Note: the PDK is modified. The flow below ran on IHP SG13G2 with a modified .lib file, in which the cells' delays, pin capacitances and power were randomly rescaled. The results are therefore not those of the original IHP SG13G2. The other PDK files (.lef, .gds, wire RC) are unchanged.

## config.mk

```make
export PLATFORM = ihp-sg13g2
export DESIGN_NAME = pattern_history_table
export DESIGN_NICKNAME = d
export VERILOG_FILES = /design/src/rtl/pattern_history_table.sv
export SDC_FILE = /design/constraint.sdc
export NUM_CORES = 1
export LEC_CHECK = 0
export BUFFER_PORTS_ARGS = -buffer_cell sg13g2_buf_2
export CAP_MARGIN = 0
export CORE_MARGIN = 17
export CORE_UTILIZATION = 55
export CTS_CLUSTER_DIAMETER = 120
export DETAILED_ROUTE_END_ITERATION = 12
export GPL_TIMING_DRIVEN = 1
export LIB_FILES = /design/modified/sg13g2_stdcell_typ_1p20V_25C.lib
export PLACE_DENSITY = 0.8
export SLEW_MARGIN = 10
export SYNTH_ARGS = -nofsm -noshare
export SYNTH_HDL_FRONTEND = slang
export SYNTH_SLANG_ARGS = --single-unit
```

## constraint.sdc

```tcl
create_clock -name clk -period 4.8 [get_ports clk]
set_input_delay 0.48 -clock clk [delete_from_list [all_inputs] [get_ports clk]]
set_output_delay 0.48 -clock clk [all_outputs]
set_load 0.01 [all_outputs]
```

## src/rtl/pattern_history_table.sv

```systemverilog
`default_nettype none
// ============================================================================
// Module   : pattern_history_table
// Purpose  : gshare-style table of 2-bit saturating counters. IF looks up a
//            prediction combinationally from PC XOR global history; EX trains
//            the indexed counter one cycle later. Also keeps saturating
//            resolved-branch and misprediction statistics counters.
// Revision : 1.0  initial release
// ============================================================================
module pattern_history_table #(
  parameter int INDEX_BITS = 4,
  parameter int STAT_WIDTH = 16
) (
  input  logic                  clk,
  input  logic                  rst_n,
  // IF-side lookup
  input  logic                  IF_lookup,
  input  logic [31:0]           IF_pc,
  input  logic [INDEX_BITS-1:0] bhr_in,
  output logic                  IF_predict_taken,
  output logic [INDEX_BITS-1:0] IF_pht_index,
  // EX-side training
  input  logic                  EX_update,
  input  logic [INDEX_BITS-1:0] EX_pht_index,
  input  logic                  EX_branch_flag,
  input  logic                  EX_predicted,
  output logic                  EX_mispredict,
  // statistics
  output logic [STAT_WIDTH-1:0] branch_count,
  output logic [STAT_WIDTH-1:0] mispredict_count
);

  localparam int              c_ENTRIES   = 1 << INDEX_BITS;
  localparam logic [1:0]      c_WEAK_NT   = 2'b01;
  localparam logic [1:0]      c_STRONG_T  = 2'b11;
  localparam logic [1:0]      c_STRONG_NT = 2'b00;
  localparam logic [STAT_WIDTH-1:0] c_STAT_MAX = '1;

  logic [1:0]            r_table [c_ENTRIES];
  logic [STAT_WIDTH-1:0] r_branch_count;
  logic [STAT_WIDTH-1:0] r_mispredict_count;
  logic [INDEX_BITS-1:0] w_index;
  logic                  w_mispredict;
  logic                  w_unused_pc;

  // Word-aligned PC bits hashed with global history; byte offset is ignored.
  assign w_index          = IF_pc[INDEX_BITS+1:2] ^ bhr_in;
  assign IF_pht_index     = w_index;
  // Lookup reads the stored state only, so a same-cycle update is not visible.
  assign IF_predict_taken = IF_lookup & r_table[w_index][1];

  assign w_mispredict  = EX_update & (EX_branch_flag ^ EX_predicted);
  assign EX_mispredict = w_mispredict;

  // PC bits outside the index window play no part in the hash.
  assign w_unused_pc = ^{IF_pc[31:INDEX_BITS+2], IF_pc[1:0]};

  // Counter table: reset to weak not-taken, otherwise saturating train of one entry.
  always_ff @(posedge clk) begin
    if (!rst_n) begin
      for (int i = 0; i < c_ENTRIES; i++) begin
        r_table[i] <= c_WEAK_NT;
      end
    end else if (EX_update) begin
      if (EX_branch_flag) begin
        if (r_table[EX_pht_index] != c_STRONG_T) begin
          r_table[EX_pht_index] <= r_table[EX_pht_index] + 2'd1;
        end
      end else begin
        if (r_table[EX_pht_index] != c_STRONG_NT) begin
          r_table[EX_pht_index] <= r_table[EX_pht_index] - 2'd1;
        end
      end
    end
  end

  // Statistics: saturating counts of resolved branches and mispredictions.
  always_ff @(posedge clk) begin
    if (!rst_n) begin
      r_branch_count     <= '0;
      r_mispredict_count <= '0;
    end else begin
      if (EX_update && (r_branch_count != c_STAT_MAX)) begin
        r_branch_count <= r_branch_count + 1'b1;
      end
      if (w_mispredict && (r_mispredict_count != c_STAT_MAX)) begin
        r_mispredict_count <= r_mispredict_count + 1'b1;
      end
    end
  end

  assign branch_count     = r_branch_count;
  assign mispredict_count = r_mispredict_count;

endmodule
`default_nettype wire

```

## ihp-sg13g2_excerpts/config.mk

```make
# From ihp-sg13g2/config.mk (excerpt)
# A value set with ?= is a default, which the design's own settings replace.
export DONT_USE_CELLS += \
sg13g2_lgcp_1 \
sg13g2_sighold \
sg13g2_slgcp_1 \
sg13g2_dfrbp_2
export IO_PLACER_V ?= Metal2
export IO_PLACER_H ?= Metal3
export MIN_ROUTING_LAYER    ?= Metal2
export MAX_ROUTING_LAYER    ?= Metal5
```

## ihp-sg13g2_excerpts/tech.lef

```lef
# From ihp-sg13g2/lef/sg13g2_tech.lef (excerpt)
LAYER Metal1
  TYPE ROUTING ;
  DIRECTION HORIZONTAL ;
  PITCH 0.42 ;
  WIDTH 0.16 ;
END Metal1
LAYER Metal2
  TYPE ROUTING ;
  DIRECTION VERTICAL ;
  PITCH 0.48 ;
  WIDTH 0.20 ;
END Metal2
LAYER Metal3
  TYPE ROUTING ;
  DIRECTION HORIZONTAL ;
  PITCH 0.42 ;
  WIDTH 0.20 ;
END Metal3
LAYER Metal4
  TYPE ROUTING ;
  DIRECTION VERTICAL ;
  PITCH 0.48 ;
  WIDTH 0.20 ;
END Metal4
LAYER Metal5
  TYPE ROUTING ;
  DIRECTION HORIZONTAL ;
  PITCH 0.42 ;
  WIDTH 0.20 ;
END Metal5
# From ihp-sg13g2/lef/sg13g2_stdcell.lef (excerpt)
SITE CoreSite
  CLASS CORE ;
  SIZE 0.48 BY 3.78 ;
END CoreSite
```

## ihp-sg13g2_excerpts/setRC.tcl

```tcl
# From ihp-sg13g2/setRC.tcl (excerpt)
# Resistance in kohm and capacitance in pF, per um of wire. Final timing uses extracted values instead.
set_layer_rc -layer Metal2 -resistance 2.53519E-03 -capacitance 1.69121E-04
set_layer_rc -layer Metal3 -resistance 1.54329E-03 -capacitance 1.82832E-04
set_layer_rc -layer Metal4 -resistance 6.31424E-04 -capacitance 1.66454E-04
set_layer_rc -layer Metal5 -resistance 6.84051E-04 -capacitance 8.57431E-05
set_wire_rc -signal -resistance 2.07259E-03 -capacitance 1.73072E-04
set_wire_rc -clock -resistance 2.48603E-03 -capacitance 1.44812E-04
```

## ihp-sg13g2_excerpts/modified/cells.lib

```liberty
/* Modified .lib (not the original IHP SG13G2 values) */
/* An excerpt, not the whole library; the values are the modified ones that the flow read. It holds,
   for a selection of cell families, the type with the most instances after synthesis of the first
   run. It also covers part of the worst setup path after layout of the first run. Delay tables are
   given for some arcs of that path, cut to the rows and columns near its slews and loads. Where
   several tables fit an arc's edges, the slowest sets its delay; tables that set no delay on this
   path are left out. Further tables are examples, with their first few index points only. Other
   cells, attributes and tables are omitted. */
/* /design/modified/sg13g2_stdcell_typ_1p20V_25C.lib (modified) */
library (sg13g2_stdcell_typ_1p20V_25C) {
  delay_model : table_lookup;
  capacitive_load_unit (1,pf);
  leakage_power_unit : "1pW";
  time_unit : "1ns";
  voltage_unit : "1V";
  nom_voltage : 1.2;
  power_lut_template (POWER_7x7ds1) {
    variable_1 : input_transition_time;
    variable_2 : total_output_net_capacitance;
  }
  lu_table_template (TIMING_DELAY_7x7ds1) {
    variable_1 : input_net_transition;
    variable_2 : total_output_net_capacitance;
  }
  power_lut_template (passive_POWER_7x1ds1) {
    variable_1 : input_transition_time;
  }
  cell (sg13g2_a21oi_1) {
    area : 9.072;
    cell_leakage_power : 148.82;
    pin (Y) {
      direction : "output";
      function : "!((A1*A2)+B1)";
      timing () {
        related_pin : "A1";
        timing_sense : negative_unate;
        timing_type : combinational;
        cell_rise (TIMING_DELAY_7x7ds1) {
          index_1 ("0.0186, 0.0966, 0.174");
          index_2 ("0.001, 0.0234");
          values ( \
            "0.0567613, 0.216231", \
            "0.0879038, 0.255506", \
            "0.104951, 0.288527" \
          );
        }
      }
    }
    pin (A1) {
      direction : "input";
      capacitance : 0.00334545;
    }
    pin (A2) {
      direction : "input";
      capacitance : 0.00338493;
    }
    pin (B1) {
      direction : "input";
      capacitance : 0.0031949;
    }
  }
  cell (sg13g2_and2_1) {
    area : 9.072;
    cell_leakage_power : 326.136;
    pin (X) {
      direction : "output";
      function : "(A*B)";
      timing () {
        related_pin : "A";
        timing_sense : positive_unate;
        timing_type : combinational;
        cell_rise (TIMING_DELAY_7x7ds1) {
          index_1 ("0.0186, 0.0966, 0.174");
          index_2 ("0.001, 0.0234, 0.039");
          values ( \
            "0.0709383, 0.144538, 0.1913", \
            "0.105381, 0.180022, 0.226703", \
            "0.127984, 0.203509, 0.250431" \
          );
        }
      }
    }
    pin (A) {
      direction : "input";
      capacitance : 0.00279682;
    }
    pin (B) {
      direction : "input";
      capacitance : 0.00278973;
    }
  }
  cell (sg13g2_buf_1) {
    area : 7.2576;
    cell_leakage_power : 175.404;
    pin (X) {
      direction : "output";
      function : "A";
      timing () {
        related_pin : "A";
        timing_sense : positive_unate;
        timing_type : combinational;
        cell_rise (TIMING_DELAY_7x7ds1) {
          index_1 ("0.0186, 0.0966");
          index_2 ("0.039, 0.0648, 0.108");
          values ( \
            "0.265348, 0.385468, 0.586118", \
            "0.322101, 0.442032, 0.64299" \
          );
        }
      }
    }
    pin (A) {
      direction : "input";
      capacitance : 0.00178808;
    }
  }
  cell (sg13g2_dfrbpq_1) {
    area : 48.9888;
    cell_leakage_power : 949.56;
    pin (Q) {
      direction : "output";
      function : "IQ";
      timing () {
        related_pin : "CLK";
        timing_sense : non_unate;
        timing_type : rising_edge;
        cell_rise (TIMING_DELAY_7x7ds1) {
          index_1 ("0.0186, 0.0966");
          index_2 ("0.001, 0.0234");
          values ( \
            "0.239157, 0.338981", \
            "0.296641, 0.397344" \
          );
        }
      }
    }
    pin (CLK) {
      direction : "input";
      capacitance : 0.00288047;
      internal_power () {
        rise_power (passive_POWER_7x1ds1) {
          index_1 ("0.0186, 0.0966");
          values ( \
            "0.0110468, 0.0106605" \
          );
        }
      }
    }
    pin (D) {
      direction : "input";
      capacitance : 0.0014764;
    }
    pin (RESET_B) {
      direction : "input";
      capacitance : 0.00529013;
    }
    ff (IQ,IQN) {
      clear : "RESET_B'";
      clocked_on : "CLK";
      next_state : "D";
    }
  }
  cell (sg13g2_inv_1) {
    area : 5.4432;
    cell_leakage_power : 158.768;
    pin (Y) {
      direction : "output";
      function : "!(A)";
      timing () {
        related_pin : "A";
        timing_sense : negative_unate;
        timing_type : combinational;
        cell_rise (TIMING_DELAY_7x7ds1) {
          index_1 ("0.0186, 0.0966");
          index_2 ("0.001, 0.0234");
          values ( \
            "0.0277623, 0.114611", \
            "0.0537751, 0.171962" \
          );
        }
      }
    }
    pin (A) {
      direction : "input";
      capacitance : 0.00223661;
    }
  }
  cell (sg13g2_mux2_1) {
    area : 18.144;
    cell_leakage_power : 608.457;
    pin (X) {
      direction : "output";
      function : "(!S*A0)+(S*A1)";
      timing () {
        related_pin : "A0";
        timing_sense : positive_unate;
        timing_type : combinational;
        cell_rise (TIMING_DELAY_7x7ds1) {
          index_1 ("0.0186, 0.0966");
          index_2 ("0.001, 0.0234");
          values ( \
            "0.0902045, 0.170837", \
            "0.130753, 0.211765" \
          );
        }
      }
      internal_power () {
        related_pin : "S";
        rise_power (POWER_7x7ds1) {
          index_1 ("0.0186, 0.0966, 0.174");
          index_2 ("0.001, 0.0234");
          values ( \
            "0.00508299, 0.00529613", \
            "0.00503184, 0.00523417", \
            "0.00501437, 0.00517705" \
          );
        }
      }
    }
    pin (A0) {
      direction : "input";
      capacitance : 0.00280836;
    }
    pin (A1) {
      direction : "input";
      capacitance : 0.00291346;
    }
    pin (S) {
      direction : "input";
      capacitance : 0.00510081;
    }
  }
  cell (sg13g2_nand2_1) {
    area : 7.2576;
    cell_leakage_power : 124.306;
    pin (Y) {
      direction : "output";
      function : "!(A*B)";
    }
    pin (A) {
      direction : "input";
      capacitance : 0.00314566;
    }
    pin (B) {
      direction : "input";
      capacitance : 0.00324615;
    }
  }
  cell (sg13g2_nand3b_1) {
    area : 12.7008;
    pin (Y) {
      direction : "output";
      function : "!(!A_N*B*C)";
      timing () {
        related_pin : "A_N";
        timing_sense : positive_unate;
        timing_type : combinational;
        cell_rise (TIMING_DELAY_7x7ds1) {
          index_1 ("0.3294, 0.6408");
          index_2 ("0.001, 0.0234");
          values ( \
            "0.264233, 0.391311", \
            "0.341591, 0.47806" \
          );
        }
      }
    }
    pin (A_N) {
      direction : "input";
      capacitance : 0.00242259;
    }
    pin (B) {
      direction : "input";
      capacitance : 0.00324067;
    }
    pin (C) {
      direction : "input";
      capacitance : 0.00325893;
    }
  }
  cell (sg13g2_nor2_1) {
    area : 7.2576;
    cell_leakage_power : 103.654;
    pin (Y) {
      direction : "output";
      function : "!(A+B)";
      internal_power () {
        related_pin : "B";
        rise_power (POWER_7x7ds1) {
          index_1 ("0.0186, 0.0966");
          index_2 ("0.001, 0.0234");
          values ( \
            "0.00120234, 0.00142722", \
            "0.00115744, 0.00129088" \
          );
        }
      }
    }
    pin (A) {
      direction : "input";
      capacitance : 0.00276702;
    }
    pin (B) {
      direction : "input";
      capacitance : 0.00265634;
    }
  }
  cell (sg13g2_nor3_1) {
    area : 9.072;
    pin (Y) {
      direction : "output";
      function : "!(A+B+C)";
      timing () {
        related_pin : "A";
        timing_sense : negative_unate;
        timing_type : combinational;
        cell_rise (TIMING_DELAY_7x7ds1) {
          index_1 ("0.3294, 0.6408, 1.263");
          index_2 ("0.001, 0.0234, 0.039");
          values ( \
            "0.23151, 0.607913, 0.840942", \
            "0.272015, 0.717953, 0.968077", \
            "0.317115, 0.885738, 1.17163" \
          );
        }
      }
    }
    pin (A) {
      direction : "input";
      capacitance : 0.00273999;
    }
    pin (B) {
      direction : "input";
      capacitance : 0.00275026;
    }
    pin (C) {
      direction : "input";
      capacitance : 0.00263787;
    }
  }
  cell (sg13g2_o21ai_1) {
    area : 9.072;
    cell_leakage_power : 316.6;
    pin (Y) {
      direction : "output";
      function : "!((A1+A2)*B1)";
      timing () {
        related_pin : "B1";
        timing_sense : negative_unate;
        timing_type : combinational;
        when : "(!A1 * A2)";
        cell_fall (TIMING_DELAY_7x7ds1) {
          index_1 ("0.0966, 0.174");
          index_2 ("0.001, 0.0234");
          values ( \
            "0.0605561, 0.194588", \
            "0.0735807, 0.234416" \
          );
        }
      }
    }
    pin (A1) {
      direction : "input";
      capacitance : 0.00354013;
    }
    pin (A2) {
      direction : "input";
      capacitance : 0.00350763;
    }
    pin (B1) {
      direction : "input";
      capacitance : 0.00337011;
    }
  }
  cell (sg13g2_or3_2) {
    area : 14.5152;
    cell_leakage_power : 262.393;
    pin (X) {
      direction : "output";
      function : "(A+B+C)";
      timing () {
        related_pin : "A";
        timing_sense : positive_unate;
        timing_type : combinational;
        cell_rise (TIMING_DELAY_7x7ds1) {
          index_1 ("0.0186, 0.0966");
          index_2 ("0.001, 0.0468, 0.078");
          values ( \
            "0.102767, 0.204414, 0.265033", \
            "0.163178, 0.2658, 0.326244" \
          );
        }
      }
    }
    pin (A) {
      direction : "input";
      capacitance : 0.00199098;
    }
    pin (B) {
      direction : "input";
      capacitance : 0.00194159;
    }
    pin (C) {
      direction : "input";
      capacitance : 0.00184547;
    }
  }
  cell (sg13g2_tiehi) {
    area : 7.2576;
    cell_leakage_power : 127.745;
    pin (L_HI) {
      direction : "output";
      function : "1";
    }
  }
  cell (sg13g2_xnor2_1) {
    area : 14.5152;
    cell_leakage_power : 260.988;
    pin (Y) {
      direction : "output";
      function : "!(A^B)";
      timing () {
        related_pin : "A";
        timing_sense : non_unate;
        timing_type : combinational;
        cell_rise (TIMING_DELAY_7x7ds1) {
          index_1 ("0.0186, 0.0966");
          index_2 ("0.001, 0.0234");
          values ( \
            "0.0766985, 0.262845", \
            "0.115532, 0.308202" \
          );
        }
      }
    }
    pin (A) {
      direction : "input";
      capacitance : 0.00500339;
    }
    pin (B) {
      direction : "input";
      capacitance : 0.0045286;
    }
  }
}
```

# results with the modified .lib
# ---- Yosys cells after proc, flatten, opt, wreduce, memory -nomap -nowiden
# Memories as Yosys holds them, arrays and structs flattened.
# Cells that the tools add are included.
dict set report word_totals {
  regBits 32
  ram_bits 32
  input_bits 46
  out_inout_bits 38
  wordCells 34
  mem_count 1
}
dict set report classes {
  addsub 4
  eq_ne 3
  mux 15
  bitwise 5
  n_reduce_logical 4
}
# name words word_bits read_ports rd_ports_with_merged_regs wr line
set memory_table {}
lappend memory_table {r_table 16 2 2 0 16 39} ;# logic [1:0] r_table [c_ENTRIES];
# cell count
set ops {}
lappend ops {{adder 16 x 1 -> 16 bit (second input constant)} 2}
lappend ops {{inequality test 16 bit (second input constant)} 2}
lappend ops {{2-to-1 mux 1 bit} 12}
lappend ops {{2-to-1 mux 2 bit} 2}
lappend ops {{2-to-1 mux 4 bit} 1}
lappend ops {{bitwise XOR 4 bit} 1}
lappend ops {{adder 2 x 1 -> 2 bit (second input constant)} 1}
lappend ops {{AND 1 bit} 2}
lappend ops {{logical AND 1 bit} 2}
lappend ops {{inequality test 2 bit (second input constant)} 1}
lappend ops {{nonzero test 2 bit} 1}
lappend ops {{OR reduction 2 bit} 1}
lappend ops {{subtractor 2 x 1 -> 2 bit (second input constant)} 1}
lappend ops {{OR 1 bit} 1}
lappend ops {{bitwise XOR 1 bit} 1}

# ---- Longest topological paths before layout
# Gate-level depths: netlist of the first run.
# An unclocked memory read counts as a cell.
dict set report logic_depth {
  ltp_word 10
  depth_mapped 8
  depth_no_buf 5
}

# ---- Worst setup path after synthesis of the first run
# No wires, ideal clock.
dict set report synth_path {
  path_type {in2out}
  start {input bhr_in[0]}
  end {output IF_predict_taken}
  arrival_time_ns 1.611
  required_ns 4.320
  setup_slack_ns 2.709
  stages 5
  n_path_buf 1
  cell_sequence {xor2_1 > buf_1 > mux4_1 > mux4_1 > and2_1}
}
dict set report synth_via {
  elab_chain_cells 3
}
# item line
set synth_rtl {}
lappend synth_rtl {{from (decl)} 19} ;# input logic [INDEX_BITS-1:0] bhr_in,
lappend synth_rtl {{bitwise XOR 4 bit} 47} ;# assign w_index = IF_pc[INDEX_BITS+1:2] ^ bhr_in;
lappend synth_rtl {{via IF_pht_index[0]} 21} ;# output logic [INDEX_BITS-1:0] IF_pht_index,
lappend synth_rtl {{memory read (16 x 2 bit)} n/a}
lappend synth_rtl {{AND 1 bit} 50} ;# assign IF_predict_taken = IF_lookup & r_table[w_index][1];
lappend synth_rtl {{to (decl)} 20} ;# output logic IF_predict_taken,
# The timed path passes the listed nets, and every way through them passes these cells.

# ---- The excerpt's cells in the synthesized netlist of the first run
# cell count area_um2
set synth_cell_usage {}
lappend synth_cell_usage {dfrbpq_1 64 3135.3}
lappend synth_cell_usage {nor2_1 49 355.6}
lappend synth_cell_usage {o21ai_1 30 272.2}
lappend synth_cell_usage {nand2_1 30 217.7}
lappend synth_cell_usage {a21oi_1 29 263.1}
lappend synth_cell_usage {nor3_1 25 226.8}
lappend synth_cell_usage {mux2_1 24 435.5}
lappend synth_cell_usage {xnor2_1 23 333.8}
lappend synth_cell_usage {and2_1 18 163.3}
lappend synth_cell_usage {nand3b_1 12 152.4}
lappend synth_cell_usage {buf_1 12 87.1}
lappend synth_cell_usage {inv_1 11 59.9}
lappend synth_cell_usage {or3_2 3 43.5}
lappend synth_cell_usage {tiehi 1 7.3}
lappend synth_cell_usage {{other types (23)} 101 1662.0}
lappend synth_cell_usage {{all cells} 432 7415.5}

# ---- Slew, load and delay along the final worst setup path of the first run
# With extracted wires. A load is pins plus wire; the timer also models wire resistance, so a delay can differ from the table's value at that load.
dict set report layout_path_start {
  path_type {in2reg}
  port_arrival_ns 0.4800
}
# cell arc edge_in_out input_wire_delay_ns in_slew_ns output_load_pF cell_delay_ns
set layout_path_arcs {}
lappend layout_path_arcs {buf_2 {A -> X} {rise -> rise} 0.0001 0.0001 0.0078 0.0962}
lappend layout_path_arcs {buf_1 {A -> X} {rise -> rise} 0.0001 0.0444 0.0668 0.4124}
lappend layout_path_arcs {nand4_1 {B -> Y} {rise -> fall} 0.0008 0.4600 0.0391 1.0228}
lappend layout_path_arcs {nor3_1 {A -> Y} {fall -> rise} 0.0006 0.8990 0.0202 0.7156}
lappend layout_path_arcs {nand3b_1 {A_N -> Y} {rise -> rise} 0.0002 0.6126 0.0059 0.3645}
lappend layout_path_arcs {o21ai_1 {B1 -> Y} {rise -> fall} 0.0001 0.1357 0.0032 0.0813}
dict set report layout_capture {
  arrival_time_ns 3.1745
  required_ns 5.1659
  setup_slack_ns 1.9914
}

# results with the modified .lib
==> results of run 1 <==
[metal layers]
layer | vias to the layer above | global-route usage
Metal1 | 1733 | -
Metal4 | 0 | 0.00471
Metal5 | - | 0
Metal2 | 1471 | 0.205
Metal3 | 103 | 0.130
[path summary, 6_finish.rpt]
path,startpoint,end,cells past startpoint
worst max-delay path,EX_pht_index[0],r_table[7][1]$_SDFFCE_PN0P_,6
worst min-delay path,EX_update,branch_count[0]$_SDFFE_PN0P_,5
worst max register to register,mispredict_count[7]$_SDFFE_PN0P_,mispredict_count[3]$_SDFFE_PN0P_,6
worst min register to register,mispredict_count[5]$_SDFFE_PN0P_,mispredict_count[5]$_SDFFE_PN0P_,2
[where the power goes]
part / internal, mW / total (mW) / switching (mW)
Clock: 0.215 / 0.356 / 0.141
Combinational: 0.0259 / 0.0698 / 0.0438
Sequential: 0.708 / 0.714 / 0.00517
Total: 0.949 / 1.14 / 0.190
[final cells by class]
class	count	area, um^2
Sequential cell	64	3140
Fill cell	657	4720
Timing Repair Buffer	77	659
Tie cell	64	464
Clock buffer	17	392
Multi-Input combinational cell	318	3680
Inverter	13	74.4
[placed cells by master (no fill, tap or decap), drive strengths merged]
cell,Yosys,layout
or3,5,5
nand2,31,31
mux4,11,11
nor2,50,50
mux2,26,26
xnor2,23,23
xor2,5,5
dfrbpq,64,64
or2,1,1
nand4,9,9
and4,2,2
or4,1,1
nand3,8,8
nor2b,7,7
nor3,29,29
and2,18,18
and3,2,2
nand3b,12,12
inv,13,13
a21o,3,3
nand2b,6,6
o21ai,30,30
tiehi,1,64
nor4,10,10
buf,36,94
a21oi,29,29
[state kept, by name (all words and copies together), names as in the netlist]
name	cells
branch_count	16
mispredict_count	16
r_table	32
[worst max-delay path: cells and delay by family]
kind / cells / cell delay, ps
buf+inv: 2 / 510
simple gates: 3 / 2100
compound gates: 1 / 80
[stage by stage]
| step | hold slack (ps) | total power, mW | instance area, um^2 | setup WS [ps] |
|---|---|---|---|---|
| finish | 426 | 1.14 | 8400 | 1990 |
| global route | 414 | 1.18 | 8400 | 1630 |
| CTS | 405 | 1.14 | 8400 | 2010 |
| detailed placement | 503 | 0.794 | 8010 | 1430 |
| global placement | 462 | 0.792 | 8010 | 1560 |
| floorplan | 471 | 0.781 | 7870 | 2710 |
[kinds of logic after synthesis]
group	Yosys count
compound gates	62
xor+xnor	28
buf+inv	49
flops	64
mux	37
other cells	1
simple gates	191
==> flow_metrics.env, run 1 <==
export IMPL_grt_max_degree=17
export IMPL_synth_xor_area_frac=0.0548
export IMPL_wl_um=13200
export IMPL_status="finished with violations"
export IMPL_cp_end_kind="flip-flop"
export IMPL_cts_root_buf="buf_4"
export IMPL_cap_violations=0
export IMPL_post_drt_wl_per_cell_um=23.8
export IMPL_yosysWarnings=1
export IMPL_drtIter0Drc=231
export IMPL_io_pins=84
export IMPL_synth_area_per_cell_um2=17.2
export IMPL_area_growth_synth_to_final_pct=13.3
export IMPL_rsz0062_at_grt="no"
export IMPL_tns_ps=0
export IMPL_finish_utilization=0.640
export IMPL_ir_drop_mv=2.15
export IMPL_num_vias=3307
export IMPL_cts_htree_levels=4
export IMPL_grt_pass1_vias=3362
export IMPL_synthMuxAreaShare=0.121
export IMPL_clock_sinks=64
export IMPL_slowest_delay_ps=1020
export IMPL_finalCritPeriodShare=0.585
export IMPL_clock_latency_ps=560
export IMPL_num_antenna_cells=0
export IMPL_synthMostInstantiatedCell="dfrbpq_1"
export IMPL_synthSimpleGateAreaFrac=0.243
export IMPL_rrSetupSlack_ps=2020
export IMPL_violations="max-fanout violations"
export IMPL_die_w_um=150
export IMPL_die_h_um=150
export IMPL_antenna_found_initial=0
export IMPL_drive_gt1_frac=0.163
export IMPL_rows=30
export IMPL_dr_pass1_iters=4
export IMPL_synth_compound_gate_area_share=0.0773
export IMPL_grt_first_pass_wirelength_um=20900
export IMPL_final_nets=601
export IMPL_dp_cells=536
export IMPL_crit_required_ps=5170
export IMPL_cp_arrival_ps=3170
export IMPL_post_cts_resized=0
export IMPL_synth_ff_latch_count=64
export IMPL_holdCritPathClass="primary input to flip-flop"
export IMPL_routabilityCongestion=0.464
export IMPL_critPathLaunchType="primary input"
export IMPL_cts_buffer_depth=2
export IMPL_fin_crit_ps=2810
export IMPL_synth_cell_types=37
export IMPL_path_cells="buf_2, buf_1, nand4_1, nor3_1, nand3b_1, o21ai_1"
export IMPL_drt_metal2_wl_um=6810
export IMPL_path_clk_slew_ps=60
export IMPL_fp_dieArea_um2=22500
export IMPL_netlist_instances=432
export IMPL_grt_ovfl_total=0
export IMPL_netlist_top_cells_count="dfrbpq_1 (64), nor2_1 (49), nand2_1 (30), o21ai_1 (30), a21oi_1 (29)"
export IMPL_synthesis_area_um2=7420
export IMPL_cts_tree="done"
export IMPL_vias_per_cell=5.98
export IMPL_critical_path_class="primary input to flip-flop"
export IMPL_relSlewSlack=0.641
export IMPL_cts_made_buffers=17
export IMPL_worstMarginPinSlew_ps=899
export IMPL_skew_ps=8.55
export IMPL_synth_top_flop_cell="dfrbpq_1"
export IMPL_coreArea_um2=13100
export IMPL_fmax_ghz=0.356
export IMPL_hold_viol=0
export IMPL_routed_top_layer="Metal4"
export IMPL_drcViolationCount=0
export IMPL_final_cells=553
export IMPL_synth_comb_area_leader="simple AND/OR/NAND/NOR gates"
export IMPL_yosysTopAreaCellShare=0.423
export IMPL_slowest_stage="nand4_1"
export IMPL_power_per_cell_area_nw_per_um2=136
export IMPL_yosys_area_top_type="dfrbpq_1"
export IMPL_ys_seq_area_frac=0.423
export IMPL_wl_metal4_um=552
export IMPL_cp_max_fo=8
export IMPL_drt_antenna_violating_nets=0
export IMPL_gr_usage_all_layers=0.0828
export IMPL_n_tap_cell=0
export IMPL_cts_setup_buffers=0
export IMPL_drv_fanout=1
export IMPL_drv_slew=0
export IMPL_yosys_top_cells_area="dfrbpq_1 (42%), mux2_1 (5.9%), mux4_1 (5.7%)"
export IMPL_leakage_nw=703
export IMPL_cts_hold_buffers=0
export IMPL_setup_viol=0
export IMPL_dr_wl_metal3_um=5800
export IMPL_initial_utilization=0.565
export IMPL_port_buffers=55
export IMPL_dp_hpwl_um=10100
(Power assumes the default switching activity.)
==> run 2: changes to the inputs <==
--- a/config.mk
+++ b/config.mk
@@ -8,12 +8,12 @@
 export BUFFER_PORTS_ARGS = -buffer_cell sg13g2_buf_2
 export CAP_MARGIN = 0
 export CORE_MARGIN = 17
-export CORE_UTILIZATION = 55
+export CORE_UTILIZATION = 51
 export CTS_CLUSTER_DIAMETER = 120
 export DETAILED_ROUTE_END_ITERATION = 12
 export GPL_TIMING_DRIVEN = 1
 export LIB_FILES = /design/modified/sg13g2_stdcell_typ_1p20V_25C.lib
-export PLACE_DENSITY = 0.8
+export PLACE_DENSITY = 0.78
 export SLEW_MARGIN = 10
 export SYNTH_ARGS = -nofsm -noshare
 export SYNTH_HDL_FRONTEND = slang
==> constraint.sdc (replaced) <==
create_clock -name clk -period 2.28 [get_ports clk]
set_input_delay 0.228 -clock clk [delete_from_list [all_inputs] [get_ports clk]]
set_output_delay 0.228 -clock clk [all_outputs]
set_load 0.01 [all_outputs]
# results with the modified .lib
==> flow_metrics.env, run 2 (synthesized netlist as in run 1, its figures left out) <==
export IMPL_crit_required_ps=2630
export IMPL_hold_start="EX_pht_index[3]"
export IMPL_dp_cells=551
export IMPL_post_drt_wl_per_cell_um=22.7
export IMPL_r2r_start="mispredict_count[1]$_SDFFE_PN0P_"
export IMPL_cts_htree_levels=4
export IMPL_die_w_um=155
export IMPL_leakage_nw=804
export IMPL_die_h_um=155
export IMPL_final_cells=570
export IMPL_n_tap_cell=0
export IMPL_grt_pass1_vias=3340
export IMPL_wl_um=13000
export IMPL_path_clk_slew_ps=60
export IMPL_dp_slack_ps=-18.4
export IMPL_dr_pass1_iters=4
export IMPL_violations="max-fanout violations"
export IMPL_drtIter0Drc=166
export IMPL_cts_tree="done"
export IMPL_hold_viol=0
export IMPL_setup_viol=0
export IMPL_num_antenna_cells=0
export IMPL_worstRegToRegCells=6
export IMPL_fillers=750
export IMPL_gr_usage_all_layers=0.0761
export IMPL_ir_drop_mv=4.33
export IMPL_routabilityCongestion=0.472
export IMPL_initial_utilization=0.527
export IMPL_setup_slack_ps=224
export IMPL_holdCritPathClass="primary input to flip-flop"
export IMPL_num_vias=3359
export IMPL_status="finished with violations"
export IMPL_cp_arrival_ps=2400
export IMPL_tns_ps=0
export IMPL_final_cell_mix="dfrbpq_1 (64), tiehi (64), buf_2 (59)"
export IMPL_clock_latency_ps=550
export IMPL_vias_per_cell=5.89
export IMPL_cp_max_fo=8
export IMPL_drcViolationCount=0
export IMPL_top_register="r_table"
export IMPL_finish_utilization=0.607
export IMPL_power_switching_mw=0.397
export IMPL_power_per_cell_area_nw_per_um2=281
export IMPL_clkPwrFrac=0.311
export IMPL_startpoint="mispredict_count[1]$_SDFFE_PN0P_"
export IMPL_hold_path_cell_count=4
export IMPL_area_growth_synth_to_final_pct=15.1
export IMPL_cts_buffer_depth=2
export IMPL_drt_antenna_violating_nets=0
export IMPL_drive_gt1_frac=0.167
export IMPL_r2r_end="mispredict_count[9]$_SDFFE_PN0P_"
export IMPL_p_sw_frac=0.166
export IMPL_io_pins=84
export IMPL_critical_path_class="flip-flop to flip-flop"
export IMPL_coreArea_um2=14100
export IMPL_hold_slack_ps=242
export IMPL_worstMarginPinSlew_ps=619
export IMPL_dp_hpwl_um=10300
export IMPL_grt_ovfl_total=0
export IMPL_cp_endpoint="mispredict_count[9]$_SDFFE_PN0P_"
export IMPL_cap_violations=0
export IMPL_relSlewSlack=0.753
export IMPL_cp_end_kind="flip-flop"
export IMPL_internal_power_mw=2.00
export IMPL_power_frac_seq=0.625
export IMPL_cts_root_buf="buf_4"
export IMPL_grt_first_pass_wirelength_um=20600
export IMPL_clock_sinks=64
export IMPL_fmax_ghz=0.486
export IMPL_fin_crit_ps=2060
export IMPL_skew_ps=7.07
export IMPL_port_buffers=55
export IMPL_drv_slew=0
export IMPL_cts_made_buffers=17
export IMPL_finalCritPeriodShare=0.902
export IMPL_critPathLaunchType="flip-flop"
export IMPL_p_comb_frac=0.063
export IMPL_largest_reg_flops=32
export IMPL_rrSetupSlack_ps=220
export IMPL_final_nets=618
export IMPL_antenna_found_initial=0
export IMPL_rsz0062_at_grt="no"
export IMPL_drv_fanout=1
export IMPL_grt_max_degree=17
export IMPL_rows=31
export IMPL_fp_dieArea_um2=23900
## run 2: per-stage QoR
step	instance area, um^2	total power, mW
detailed placement	8130	1.68
floorplan	7870	1.64
CTS	8520	2.42
finish	8540	2.40
global route	8540	2.49
global placement	8130	1.67
## run 2: how the worst min path moves through the flow
stage	to	slack [ps]
2_1_floorplan	r_table[14][1]$_SDFFCE_PN0P_	470
3_3_place_gp	mispredict_count[15]$_SDFFE_PN0P_	480
3_5_place_dp	mispredict_count[2]$_SDFFE_PN0P_	500
4_1_cts	r_table[12][1]$_SDFFCE_PN0P_	220
5_1_grt	r_table[12][1]$_SDFFCE_PN0P_	230
6_report	r_table[12][1]$_SDFFCE_PN0P_	240
## run 2: critical path: stages (launching register included)
cell	delay, ps
dfrbpq_1	370
and3_1	250
nand4_1	240
buf_1	320
nor4_1	360
xnor2_1	220
nor2_1	90
## run 2: timing repair
action                                  in CTS  in global routing
hold buffers                                 0                  0
setup buffers                                0                  2
endpoints found under the setup margin       0                  5
endpoints found under the hold margin        0                  0
resized for setup                            0                  1
## run 2: area by class of cell
cell class / instances / area (um^2) / share of cell area
Clock buffer: 17 / 392 / 0.0459
Timing Repair Buffer: 94 / 797 / 0.0933
Tie cell: 64 / 464 / 0.0544
Multi-Input combinational cell: 318 / 3680 / 0.431
Inverter: 13 / 74.4 / 0.00871
Sequential cell: 64 / 3140 / 0.367
## run 2: routing by layer
| layer | wire length [um] | global-route usage |
|---|---|---|
| Metal2 | 6580 | 0.185 |
| Metal3 | 5890 | 0.123 |
| Metal4 | 472 | 0.00268 |
| Metal5 | 15 | 0 |
## run 2: power groups by stage
stage	Clock, mW	Sequential [mW]	Combinational (mW)
floorplan	0	1.52	0.119
global placement	0	1.53	0.145
detailed placement	0	1.53	0.149
CTS	0.768	1.50	0.149
global route	0.822	1.50	0.166
finish	0.747	1.50	0.151
==> run 3: changes to the inputs <==
--- a/config.mk
+++ b/config.mk
@@ -5,6 +5,7 @@
 export SDC_FILE = /design/constraint.sdc
 export NUM_CORES = 1
 export LEC_CHECK = 0
+export ABC_AREA = 1
 export BUFFER_PORTS_ARGS = -buffer_cell sg13g2_buf_2
 export CAP_MARGIN = 0
 export CORE_MARGIN = 17
# results with the modified .lib
==> flow_metrics.env, run 3 <==
export IMPL_netlist_instances=484
export IMPL_num_vias=3897
export IMPL_synth_cell_types=33
export IMPL_wl_um=14400
export IMPL_final_cells=700
export IMPL_setup_viol=10
export IMPL_leakage_nw=632
export IMPL_routabilityCongestion=0.506
export IMPL_rows=30
export IMPL_yosys_top_cells_area="dfrbpq_1 (45%), o21ai_1 (8.2%), a21oi_1 (7.5%)"
export IMPL_post_drt_wl_per_cell_um=20.6
export IMPL_initial_utilization=0.530
export IMPL_worstMarginPinSlew_ps=434
export IMPL_vias_per_cell=5.57
export IMPL_drtIter0Drc=249
export IMPL_internal_power_mw=2.00
export IMPL_drv_fanout=1
export IMPL_power_frac_seq=0.608
export IMPL_skew_ps=5.56
export IMPL_port_buffers=55
export IMPL_crit_required_ps=2650
export IMPL_largest_reg_flops=32
export IMPL_synth_ff_latch_count=64
export IMPL_cp_end_kind="flip-flop"
export IMPL_final_nets=748
export IMPL_critical_path_class="flip-flop to flip-flop"
export IMPL_p_comb_frac=0.084
export IMPL_cts_buffer_depth=2
export IMPL_drcViolationCount=0
export IMPL_final_cell_mix="buf_1 (94), buf_2 (66), o21ai_1 (64), tiehi (64), a21oi_1 (48)"
export IMPL_finalCritPeriodShare=1.02
export IMPL_die_h_um=152
export IMPL_cp_arrival_ps=2690
export IMPL_ys_seq_area_frac=0.445
export IMPL_coreArea_um2=13300
export IMPL_yosysTopAreaCellShare=0.445
export IMPL_rsz0062_at_grt="yes"
export IMPL_ir_drop_mv=5.60
export IMPL_power_switching_mw=0.453
export IMPL_cts_made_buffers=17
export IMPL_antenna_found_initial=0
export IMPL_seq_area_um2=3180
export IMPL_finish_utilization=0.687
export IMPL_critPathLaunchType="flip-flop"
export IMPL_fillers=672
export IMPL_dp_cells=661
export IMPL_multi_input_area_um2=3430
export IMPL_clock_sinks=64
export IMPL_drt_antenna_violating_nets=0
export IMPL_yosys_area_top_type="dfrbpq_1"
export IMPL_tns_ps=-173
export IMPL_synthesis_area_um2=7050
export IMPL_io_pins=84
export IMPL_cts_tree="done"
export IMPL_fp_dieArea_um2=23000
export IMPL_holdCritPathClass="primary input to flip-flop"
export IMPL_drv_slew=0
export IMPL_cts_root_buf="buf_4"
export IMPL_dp_hpwl_um=11100
export IMPL_die_w_um=152
export IMPL_fin_crit_ps=2320
export IMPL_synth_top_flop_cell="dfrbpq_1"
export IMPL_p_sw_frac=0.184
export IMPL_grt_ovfl_total=0
export IMPL_hold_slack_ps=103
export IMPL_final_common_cell="buf_1"
export IMPL_synth_area_per_cell_um2=14.6
export IMPL_worstRegToRegCells=12
export IMPL_cap_violations=0
export IMPL_setup_slack_ps=-40.3
export IMPL_path_clk_slew_ps=60
export IMPL_hold_path_cell_count=3
export IMPL_netlist_top_cells_count="dfrbpq_1 (64), o21ai_1 (64), a21oi_1 (58)"
export IMPL_clock_latency_ps=560
export IMPL_violations="max-fanout violations, negative setup slack"
export IMPL_grt_max_degree=17
export IMPL_relSlewSlack=0.827
export IMPL_area_growth_synth_to_final_pct=29.6
export IMPL_top_register="r_table"
export IMPL_power_per_cell_area_nw_per_um2=269
export IMPL_drive_gt1_frac=0.309
export IMPL_grt_pass1_vias=3656
export IMPL_hold_viol=0
export IMPL_fmax_ghz=0.431
export IMPL_dr_pass1_iters=4
export IMPL_grt_first_pass_wirelength_um=22300
export IMPL_cts_htree_levels=4
export IMPL_gr_usage_all_layers=0.0833
export IMPL_cp_max_fo=4
export IMPL_status="finished with violations"
export IMPL_clkPwrFrac=0.308
export IMPL_n_tap_cell=0
export IMPL_yosysWarnings=1
export IMPL_num_antenna_cells=0
run 3: cell count changes in the layout (fill, tap and decap cells not counted), moves of 19 or more:
cell	delta
a21oi_1	+19
a22oi_1	+20
buf_1	+60
dfrbpq_1	-24
dfrbpq_2	+24
inv_1	+25
mux2_1	-23
nand2_2	+32
nor2_2	+36
nor3_1	-22
o21ai_1	+34
run 3: area by class of cell:
class | count | area share
multi-input cells | 344 | 0.376
tie cells | 64 | 0.0509
flip-flops and latches | 64 | 0.348
clock buffers | 17 | 0.0429
inverters | 47 | 0.0322
repair buffers | 164 | 0.150
run 3: worst paths after layout:
| path | from | end | slack (ps) |
|---|---|---|---|
| worst max register to register | r_table[12][1]$_SDFFCE_PN0P_ | r_table[0][0]$_SDFFCE_PN1P_ | -40 |
| worst max-delay path | r_table[12][1]$_SDFFCE_PN0P_ | r_table[0][0]$_SDFFCE_PN1P_ | -40 |
| worst min-delay path | EX_update | branch_count[14]$_SDFFE_PN0P_ | 100 |
| worst min register to register | r_table[12][0]$_SDFFCE_PN1P_ | r_table[12][0]$_SDFFCE_PN1P_ | 470 |
run 3: metal layers:
metal,vias up,GRT usage,wire (um)
Metal1,2033,-,-
Metal2,1729,0.229,8020
Metal3,135,0.116,5600
Metal4,0,0.00256,781
Metal5,-,0,0
run 3: critical path: stages, from the launching register on:
cell      delay [ps]
dfrbpq_2         320
a22oi_1          160
a21oi_1          150
nor2_2           100
and2_1           130
and2_1           110
inv_2             40
a22oi_1          260
nor2b_2          250
nand2_2          200
nand2_2          150
nor2_2           160
nor2_2            80
run 3: cells by family (layout without fill, tap and decap cells):
logic type	after synthesis	in the layout	share of synthesized area
flip-flops	64	64	0.445
AND/OR/NAND/NOR	182	182	0.235
AO/OA/AOI/OAI	147	147	0.198
buffers and inverters	75	228	0.0891
multiplexers	1	1	0.00258
XOR/XNOR	14	14	0.0288
other	1	64	0.00103
run 3: through the flow:
| stage | setup slack [ps] | cell area (um^2) | power [mW] |
|---|---|---|---|
| floorplan | 27.2 | 7560 | 1.65 |
| global placement | -265 | 8320 | 1.70 |
| detailed placement | -423 | 8320 | 1.71 |
| CTS | 6.71 | 8730 | 2.46 |
| global route | -173 | 9130 | 2.55 |
| finish | -40.3 | 9130 | 2.46 |
run 3: repair_timing:
item	CTS	global route
pin swaps	1	45
setup buffers	1	21
endpoints found under the setup margin	4	56
hold buffers	0	0
hold endpoints to repair	0	0
gates resized for setup	4	70
run 3: power groups by stage:
stage	clock [mW]	sequential (mW)	combinational [mW]
5_1_grt	0.827	1.49	0.229
3_5_place_dp	0	1.52	0.191
6_report	0.756	1.50	0.207
4_1_cts	0.774	1.49	0.192
3_3_place_gp	0	1.52	0.185
2_1_floorplan	0	1.52	0.132
